[config.mk]
export PLATFORM = ihp-sg13g2
export DESIGN_NAME = gpout_bank
export DESIGN_NICKNAME = d
export VERILOG_FILES = /design/src/rtl/gpout_bank.sv
export SDC_FILE = /design/constraint.sdc
export NUM_CORES = 1
export LEC_CHECK = 0
export BUFFER_PORTS_ARGS = -buffer_cell sg13g2_buf_4
export CORE_AREA = 22 22 253 256
export CTS_BUF_LIST = sg13g2_buf_4
export DETAILED_ROUTE_END_ITERATION = 6
export DIE_AREA = 0 0 275 278
export RECOVER_POWER = 50
export REMOVE_ABC_BUFFERS = 1
export SLEW_MARGIN = 20
export SYNTH_ARGS = -nofsm -noshare
export SYNTH_HDL_FRONTEND = slang
export SYNTH_SLANG_ARGS = --single-unit
[constraint.sdc]
create_clock -name i_clk -period 4.2 [get_ports i_clk]
set_input_delay 0.84 -clock i_clk [delete_from_list [all_inputs] [get_ports i_clk]]
set_output_delay 0.84 -clock i_clk [all_outputs]
set_load 0.1 [all_outputs]
[src/rtl/gpout_bank.sv]
`default_nettype none
// ============================================================================
//  Module   : gpout_bank
//  Purpose  : Bank of general-purpose outputs. Each channel selects one
//             external source bit (or the divided clock, or constant 0) and
//             presents it directly, registered, as a sticky edge flag, or as
//             an edge-driven toggle. Includes a programmable clock divider and
//             a post-load settle window that masks spurious edges.
//  Revision : 1.0 - initial release
// ============================================================================
module gpout_bank #(
  parameter int CHANNELS = 6,
  parameter int SRC_W    = 64,
  parameter int SEL_W    = 7,
  parameter int DIV_W    = 8
) (
  input  logic                      i_clk,
  input  logic                      i_reset_n,
  input  logic [SRC_W-1:0]          i_src,
  input  logic [CHANNELS*SEL_W-1:0] i_sel,
  input  logic [CHANNELS*2-1:0]     i_mode,
  input  logic                      i_load,
  input  logic [CHANNELS-1:0]       i_clear,
  input  logic [DIV_W-1:0]          i_div,
  output logic [CHANNELS-1:0]       o_gpout,
  output logic                      o_clkdiv,
  output logic                      o_busy
);

  localparam logic [1:0]       MODE_DIRECT = 2'b00;
  localparam logic [1:0]       MODE_REG    = 2'b01;
  localparam logic [1:0]       MODE_STICKY = 2'b10;
  localparam logic [1:0]       SETTLE_INIT = 2'd3;
  localparam logic [SEL_W-1:0] CODE_CLKDIV = SEL_W'(SRC_W);

  logic [CHANNELS*SEL_W-1:0] sel_q, sel_d;
  logic [CHANNELS*2-1:0]     mode_q, mode_d;
  logic [1:0]                settle_q, settle_d;
  logic [DIV_W-1:0]          count_q, count_d;
  logic                      clkdiv_q, clkdiv_d;
  logic                      busy;

  assign busy     = (settle_q != 2'd0);
  assign o_busy   = busy;
  assign o_clkdiv = clkdiv_q;

  // Shadow capture, settle countdown and divider next-state
  always_comb begin
    sel_d    = sel_q;
    mode_d   = mode_q;
    settle_d = settle_q;
    count_d  = count_q;
    clkdiv_d = clkdiv_q;
    if (i_load) begin
      sel_d    = i_sel;
      mode_d   = i_mode;
      settle_d = SETTLE_INIT;
    end else if (busy) begin
      settle_d = settle_q - 2'd1;
    end
    // ">=" also catches a count stranded above a freshly lowered terminal
    if (count_q >= i_div) begin
      count_d  = '0;
      clkdiv_d = ~clkdiv_q;
    end else begin
      count_d  = count_q + DIV_W'(1);
    end
  end

  // Shared state registers
  always_ff @(posedge i_clk or negedge i_reset_n) begin
    if (!i_reset_n) begin
      sel_q    <= '0;
      mode_q   <= '0;
      settle_q <= '0;
      count_q  <= '0;
      clkdiv_q <= 1'b0;
    end else begin
      sel_q    <= sel_d;
      mode_q   <= mode_d;
      settle_q <= settle_d;
      count_q  <= count_d;
      clkdiv_q <= clkdiv_d;
    end
  end

  for (genvar c = 0; c < CHANNELS; c++) begin : g_ch
    logic [SEL_W-1:0] code;
    logic [1:0]       mode;
    logic             sel_bit;
    logic             rise;
    logic             out_bit;
    logic             sy1_q, sy2_q, prev_q, state_q, reg_q;
    logic             state_d;

    assign code = sel_q[c*SEL_W +: SEL_W];
    assign mode = mode_q[c*2 +: 2];
    assign rise = sy2_q & ~prev_q & ~busy;

    // Source select: external bit, divided clock, or 0 for unused codes
    always_comb begin
      sel_bit = 1'b0;
      for (int b = 0; b < SRC_W; b++) begin
        if (code == SEL_W'(b)) sel_bit = i_src[b];
      end
      if (code == CODE_CLKDIV) sel_bit = clkdiv_q;
    end

    // Sticky/toggle state update; a clear beats a simultaneous rise
    always_comb begin
      state_d = state_q;
      if (i_clear[c]) begin
        state_d = 1'b0;
      end else if (rise && mode[1]) begin
        state_d = (mode == MODE_STICKY) ? 1'b1 : ~state_q;
      end
    end

    // Synchroniser and history run in every mode so a mode switch sees valid history
    always_ff @(posedge i_clk or negedge i_reset_n) begin
      if (!i_reset_n) begin
        sy1_q   <= 1'b0;
        sy2_q   <= 1'b0;
        prev_q  <= 1'b0;
        state_q <= 1'b0;
        reg_q   <= 1'b0;
      end else begin
        sy1_q   <= sel_bit;
        sy2_q   <= sy1_q;
        prev_q  <= sy2_q;
        state_q <= state_d;
        reg_q   <= sel_bit;
      end
    end

    // Output mux per mode
    always_comb begin
      case (mode)
        MODE_DIRECT: out_bit = sel_bit;
        MODE_REG:    out_bit = reg_q;
        default:     out_bit = state_q;
      endcase
    end

    assign o_gpout[c] = out_bit;
  end

endmodule
`default_nettype wire

==> results.sh, run 1 <==
export IMPL_rows=61
export IMPL_critPathMaxFanout=8
export IMPL_grt_ovfl_total=0
export IMPL_min_path_type="flop to flop"
export IMPL_final_cells=1205
export IMPL_wire_per_inst_microns=40.1
export IMPL_drive_gt1_share_pct=15.3
export IMPL_grt_max_degree=17
export IMPL_worst_slew_pin_slew_ns=0.332
export IMPL_maxSlewHeadroom_pct=86.8
export IMPL_yosysUniqueCellTypes=36
export IMPL_synth_most_common_cell="mux2_1"
export IMPL_synth_top_area_share_pct=28.6
export IMPL_netlist_instances=1068
export IMPL_antennaDiodeCount=0
export IMPL_io_buffers=142
export IMPL_place_inst=1181
export IMPL_grt_usage_pct=8.21
export IMPL_synth_seq_cells=89
export IMPL_tritoncts="built"
export IMPL_drcViolationCount=0
export IMPL_taps=0
export IMPL_drv_cap=0
export IMPL_synth_area_sq_um=15200
export IMPL_fp_dieW_microns=275
export IMPL_htreeDepth=4
export IMPL_insertion_delay_ns=0.32
export IMPL_whs_ns=0.207
export IMPL_cp_arrival_ns=2.37
export IMPL_synthFlopType="dfrbpq_1"
export IMPL_yosys_area_top_type="dfrbpq_1"
export IMPL_hold_buffers=0
export IMPL_cts_sinks=89
export IMPL_timing_fmax_ghz=0.312
export IMPL_dp_hpwl_mm=36.9
export IMPL_drv_fanout=1
export IMPL_grt_pass1_wl_mm=68.8
export IMPL_ys_top_cells_by_count="mux2_1, nand3_1, dfrbpq_1"
export IMPL_layout_min_cycle_time_ns=3.21
export IMPL_status="finished with violations"
export IMPL_cts_root_buffer_cell="buf_4"
export IMPL_cts_setup_buffers=0
export IMPL_die_area_sq_um=76500
export IMPL_ant_nets=0
export IMPL_cts_clk_slew_worst_paths_ns=0.05
export IMPL_dr_pass1_iters=5
export IMPL_rsz0062_at_grt="no"
export IMPL_wl_mm=48.4
export IMPL_num_vias=8918
export IMPL_clock_skew_ns=0.0184
export IMPL_clockBufferDepth=2
export IMPL_power_leakage_nw=2360
export IMPL_startpoint_type="flop"
export IMPL_n_fill_cell=3600
export IMPL_yosys_top_cells_area="dfrbpq_1, mux2_1, nand3_1"
export IMPL_violations="max-fanout violations"
export IMPL_cts_resized_gates=0
export IMPL_required_ns=3.36
export IMPL_hold_viol=0
export IMPL_finalNetCount=1335
export IMPL_fp_dieH_microns=278
export IMPL_rrSetupSlack_ns=2.36
export IMPL_antenna_found_initial=0
export IMPL_power_per_cell_area_nw_per_um2=151
export IMPL_grt_pass1_vias=8607
export IMPL_critPathKind="flop to output port"
export IMPL_synth_warnings=1
export IMPL_fin_tns_setup_ns=0
export IMPL_slew_viol_final=0
export IMPL_crit_path_end_kind="output port"
export IMPL_syn_avg_cell_area_sq_um=14.3
export IMPL_numCtsBuffers=17
export IMPL_core_sq_um=53200
export IMPL_ir_drop_uv=3090
export IMPL_floorplan_initialDensity_pct=28.6
export IMPL_ys_seq_area_share_pct=28.6
export IMPL_gp_congestion=0.547
export IMPL_viasPerCell=7.40
export IMPL_post_route_period_util_pct=76.4
export IMPL_io_pins=143
export IMPL_setup_viol=0
export IMPL_syn2layout_area_growth_pct=9.10
export IMPL_finalPower_mw=2.51
export IMPL_drt_iter0_drc=684
-- worst paths after layout --
path | from | to | depth (start not counted)
worst max register to register | sel_q[8] | g_ch[1].reg_q | 10
worst min-delay path | g_ch[1].sy2_q | g_ch[1].prev_q | 0
worst max-delay path | sel_q[36] | o_gpout[5] | 11
min in group asynchronous | i_reset_n | mode_q[9] | 1
max in group asynchronous | i_reset_n | mode_q[10] | 5
worst min register to register | g_ch[1].sy2_q | g_ch[1].prev_q | 0
-- cell families (layout without fill, tap and decap cells) --
| group | count (synthesis) | count (layout) | share of synthesized area (%) |
|---|---|---|---|
| AND/OR/NAND/NOR | 442 | 442 | 26.8 |
| AO/OA/AOI/OAI | 232 | 232 | 16.1 |
| buffers and inverters | 177 | 314 | 12.8 |
| multiplexers | 120 | 120 | 15.0 |
| flip-flops | 89 | 89 | 28.6 |
| XOR/XNOR | 8 | 8 | 0.763 |
-- layout make-up --
cell class / instances / area (sq um) / area share, %
clock buffers: 17 / 247 / 1.49
repair buffers: 243 / 2780 / 16.7
multi-input cells: 802 / 8910 / 53.7
inverters: 47 / 269 / 1.62
clock inverters: 7 / 38.1 / 0.229
flip-flops and latches: 89 / 4360 / 26.3
-- power breakdown --
part | total (mW) | internal, mW | switching, mW
sequential | 1.36 | 1.28 | 0.0761
combinational | 0.768 | 0.333 | 0.436
clock | 0.381 | 0.153 | 0.226
total | 2.51 | 1.77 | 0.737
-- metal layers --
metal	vias up	wire length (microns)	GRT usage, %
Metal5	-	332	0
Metal1	4144	-	-
Metal3	652	20400	12.5
Metal2	4091	21800	19.2
Metal4	31	5790	2.09
-- through the flow --
step | setup WS [ns] | area, sq um | util, %
3_5_place_dp | 1.27 | 16300 | 30.7
4_1_cts | 0.974 | 16600 | 31.2
6_report | 0.990 | 16600 | 31.2
2_1_floorplan | 1.14 | 13500 | -
5_1_grt | 0.777 | 16600 | 31.2
3_3_place_gp | 1.27 | 16300 | 30.7
-- registers in the layout (all words and copies together) (netlist names) --
signal	cells
count_q	8
g_ch.prev_q	6
g_ch.reg_q	6
g_ch.state_q	6
g_ch.sy2_q	6
mode_q	12
o_clkdiv	1
sel_q	42
settle_q	2
-- layout by cell type (no fill, tap or decap), drive strengths merged, types with 33 or more instances in the layout --
cell	instances
buf	259
nor2b	66
nand2	82
o21ai	73
a22oi	62
nor2	46
a21oi	50
a221oi	33
inv	54
dfrbpq	89
mux2	115
nand3	94
-- critical path, stage by stage, from the launching register on --
cell      delay, ns
dfrbpq_1       0.24
buf_1          0.15
buf_1          0.21
buf_1          0.24
nor2b_2        0.22
a22oi_1        0.10
o21ai_1        0.12
o21ai_1        0.10
a221oi_1       0.21
nor4_1         0.10
o21ai_1        0.15
buf_4          0.21
(Power assumes the default switching activity.)
==> inputs of run 2 (changes only) <==
--- a/config.mk
+++ b/config.mk
@@ -5,11 +5,12 @@
 export SDC_FILE = /design/constraint.sdc
 export NUM_CORES = 1
 export LEC_CHECK = 0
+export ABC_AREA = 1
 export BUFFER_PORTS_ARGS = -buffer_cell sg13g2_buf_4
-export CORE_AREA = 22 22 253 256
+export CORE_AREA = 22 22 249 252
 export CTS_BUF_LIST = sg13g2_buf_4
 export DETAILED_ROUTE_END_ITERATION = 6
-export DIE_AREA = 0 0 275 278
+export DIE_AREA = 0 0 271 274
 export RECOVER_POWER = 50
 export REMOVE_ABC_BUFFERS = 1
 export SLEW_MARGIN = 20
==> constraint.sdc (replaced) <==
create_clock -name i_clk -period 2.7 [get_ports i_clk]
set_input_delay 0.54 -clock i_clk [delete_from_list [all_inputs] [get_ports i_clk]]
set_output_delay 0.54 -clock i_clk [all_outputs]
set_load 0.1 [all_outputs]
==> run 2 against run 1 <==
Compared with the run above:
- the flow still finishes with violations (max-fanout violations)
- routed wire length grew 2.4%
- clock-buffer cell count is the same
- synthesized cell count increased by 23%
- power rose by 47%
- sequential cell count stayed put
- clock skew down 0.0083 ns
- cell area is 0.76% higher
- area after synthesis down 3.4%
- non-clock buffer count fell by 67
- global-route usage rose by 0.40 points
- critical path type unchanged
- critical endpoint unchanged
- largest power group unchanged
==> results.sh, run 2 <==
export IMPL_core_sq_um=51400
export IMPL_drv_fanout=1
export IMPL_floorplan_initialDensity_pct=28.6
export IMPL_netlist_instances=1314
export IMPL_setup_viol=0
export IMPL_finalNetCount=1600
export IMPL_drive_gt1_share_pct=25.4
export IMPL_yosys_area_share_simple_pct=46.9
export IMPL_min_path_type="flop to flop"
export IMPL_r2r_cells=8
export IMPL_maxSlewHeadroom_pct=89.0
export IMPL_antenna_found_initial=0
export IMPL_synth_area_sq_um=14700
export IMPL_layout_min_cycle_time_ns=2.30
export IMPL_post_route_period_util_pct=85.2
export IMPL_synth_most_common_cell="nand2_1"
export IMPL_clock_skew_ns=0.0100
export IMPL_tritoncts="built"
export IMPL_rr_endpoint="g_ch[5].reg_q"
export IMPL_io_buffers=142
export IMPL_clockBufferDepth=2
export IMPL_finish_instance_area_sq_um=16700
export IMPL_wl_mm=49.5
export IMPL_whs_path_depth=0
export IMPL_multi_input_area_sq_um=8720
export IMPL_placedInstanceArea_sq_um=16500
export IMPL_hold_end="g_ch[5].prev_q"
export IMPL_top_regs="sel_q: 42 flops, mode_q: 12 flops, count_q: 8 flops"
export IMPL_status="finished with violations"
export IMPL_grt_ovfl_total=0
export IMPL_dp_hpwl_mm=40.9
export IMPL_power_per_cell_area_nw_per_um2=220
export IMPL_htreeDepth=4
export IMPL_cts_clk_slew_worst_paths_ns=0.06
export IMPL_top_register="sel_q"
export IMPL_grt_max_degree=17
export IMPL_fp_dieW_microns=271
export IMPL_drt_iter0_drc=773
export IMPL_grt_usage_pct=8.61
export IMPL_worst_slew_pin_slew_ns=0.276
export IMPL_rrSetupSlack_ns=1.43
export IMPL_hold_buffers=0
export IMPL_p_seq_share_pct=57.4
export IMPL_p_comb_share_pct=27.5
export IMPL_synth_comb_area_leader="simple AND/OR/NAND/NOR gates"
export IMPL_num_vias=9394
export IMPL_synth_xor_area_share_pct=0.198
export IMPL_timing_fmax_ghz=0.435
export IMPL_seq_area_sq_um=4360
export IMPL_yosys_area_top_type="dfrbpq_1"
export IMPL_fin_tns_setup_ns=0
export IMPL_numCtsBuffers=17
export IMPL_grt_pass1_vias=9049
export IMPL_ys_top_cells_by_count="nand2_1, nor2_1, inv_1"
export IMPL_insertion_delay_ns=0.31
export IMPL_die_area_sq_um=74300
export IMPL_crit_path_end_kind="output port"
export IMPL_ant_nets=0
export IMPL_wire_per_inst_microns=33.7
export IMPL_critPathMaxFanout=7
export IMPL_drv_cap=0
export IMPL_synth_warnings=1
export IMPL_swShare_pct=29.4
export IMPL_taps=0
export IMPL_required_ns=2.16
export IMPL_ys_seq_area_share_pct=29.7
export IMPL_synth_top_area_share_pct=29.7
export IMPL_finalPower_mw=3.68
export IMPL_final_cell_mix="nand2_1, nor2_1, buf_4, inv_1, o21ai_1"
export IMPL_cts_root_buffer_cell="buf_4"
export IMPL_final_common_cell="nand2_1"
export IMPL_cts_sinks=89
export IMPL_yosysUniqueCellTypes=32
export IMPL_n_fill_cell=3548
export IMPL_violations="max-fanout violations"
export IMPL_io_pins=143
export IMPL_ir_drop_uv=2610
export IMPL_largest_register_ffs=42
export IMPL_clkPwrFrac_pct=15.1
export IMPL_grt_pass1_wl_mm=70.4
export IMPL_intPower_mw=2.60
export IMPL_fp_dieH_microns=274
export IMPL_gp_congestion=0.638
export IMPL_reg2reg_from="sel_q[35]"
export IMPL_hold_viol=0
export IMPL_syn2layout_area_growth_pct=13.8
export IMPL_syn_avg_cell_area_sq_um=11.2
export IMPL_viasPerCell=6.39
export IMPL_rsz0062_at_grt="no"
export IMPL_yosys_top_cells_area="dfrbpq_1, nand2_1, nor2_1"
export IMPL_slew_viol_final=0
export IMPL_p_switching_mw=1.08
export IMPL_synthFlopType="dfrbpq_1"
export IMPL_whs_ns=0.202
export IMPL_muxShareOfSynthArea_pct=0.123
export IMPL_cp_arrival_ns=1.76
export IMPL_dr_pass1_iters=5
export IMPL_cts_resized_gates=0
export IMPL_synth_seq_cells=89
export IMPL_drcViolationCount=0
export IMPL_antennaDiodeCount=0
export IMPL_min_delay_start="g_ch[5].sy2_q"
export IMPL_critPathKind="flop to output port"
export IMPL_synth_compound_area_share_pct=12.1
export IMPL_startpoint_type="flop"
export IMPL_cts_setup_buffers=0
export IMPL_power_leakage_nw=2230
export IMPL_rows=60
[run 2: power by group through the flow]
stage	combinational (mW)	clock, mW	sequential, mW
2_1_floorplan	0.561	0	2.13
4_1_cts	1.00	0.569	2.12
3_5_place_dp	0.996	0	2.14
6_report	1.01	0.555	2.11
3_3_place_gp	0.992	0	2.13
5_1_grt	1.10	0.621	2.13
[run 2: kinds of logic (layout without fill, tap and decap cells)]
family                    count (synthesis)  in the layout
AOI/OAI and AO/OA                       188            188
xor gates and xnor gates                  2              2
buffers and inverters                   215            371
DFF                                      89             89
muxes                                     1              1
and+or+nand+nor                         819            819
[run 2: cell type report]
class | instances | area share [%]
multi-input combinational | 1010 | 52.1
sequential | 89 | 26.1
timing repair buffer | 176 | 13.7
inverter | 171 | 6.43
clock buffer | 17 | 1.47
clock inverter | 7 | 0.228
[run 2: worst max-delay path by stage]
stage / slack (ns) / to / depth (start not counted) / start
2_1_floorplan: 0.61 / o_gpout[1] / 10 / i_src[52]
3_3_place_gp: 0.40 / o_gpout[0] / 12 / i_src[48]
3_5_place_dp: 0.42 / o_gpout[0] / 12 / i_src[48]
4_1_cts: 0.37 / o_gpout[0] / 14 / sel_q[0]
5_1_grt: 0.19 / o_gpout[0] / 14 / sel_q[0]
6_report: 0.40 / o_gpout[5] / 11 / sel_q[35]
[run 2: stage by stage]
stage                     setup slack (ns)  std cells  util, %
final                                0.400       1470     32.6
after global routing                 0.190       1470     32.6
after CTS                            0.372       1470     32.6
after detailed placement             0.421       1446     32.0
after global placement               0.396       1446     32.0
after floorplan                      0.605       1270        -
[run 2: metal layers]
layer | part of all wire [%] | up-vias | routed length [microns] | track usage (%)
Metal2 | 43 | 4254 | 21200 | 18.9
Metal1 | - | 4518 | - | -
Metal3 | 46 | 558 | 22900 | 14.6
Metal4 | 9.7 | 64 | 4800 | 1.20
Metal5 | 1.4 | - | 682 | 0.158
[run 2: critical path, stage by stage (launching register included)]
cell and delay (ns):
dfrbpq_1 0.27, nor2_2 0.10, buf_1 0.16, nand2_2 0.08, nor2_1 0.04, nor4_1 0.25, nand3_1 0.13, nand3_1 0.09
nand3_1 0.12, nand2_2 0.05, nand2_2 0.04, buf_4 0.14
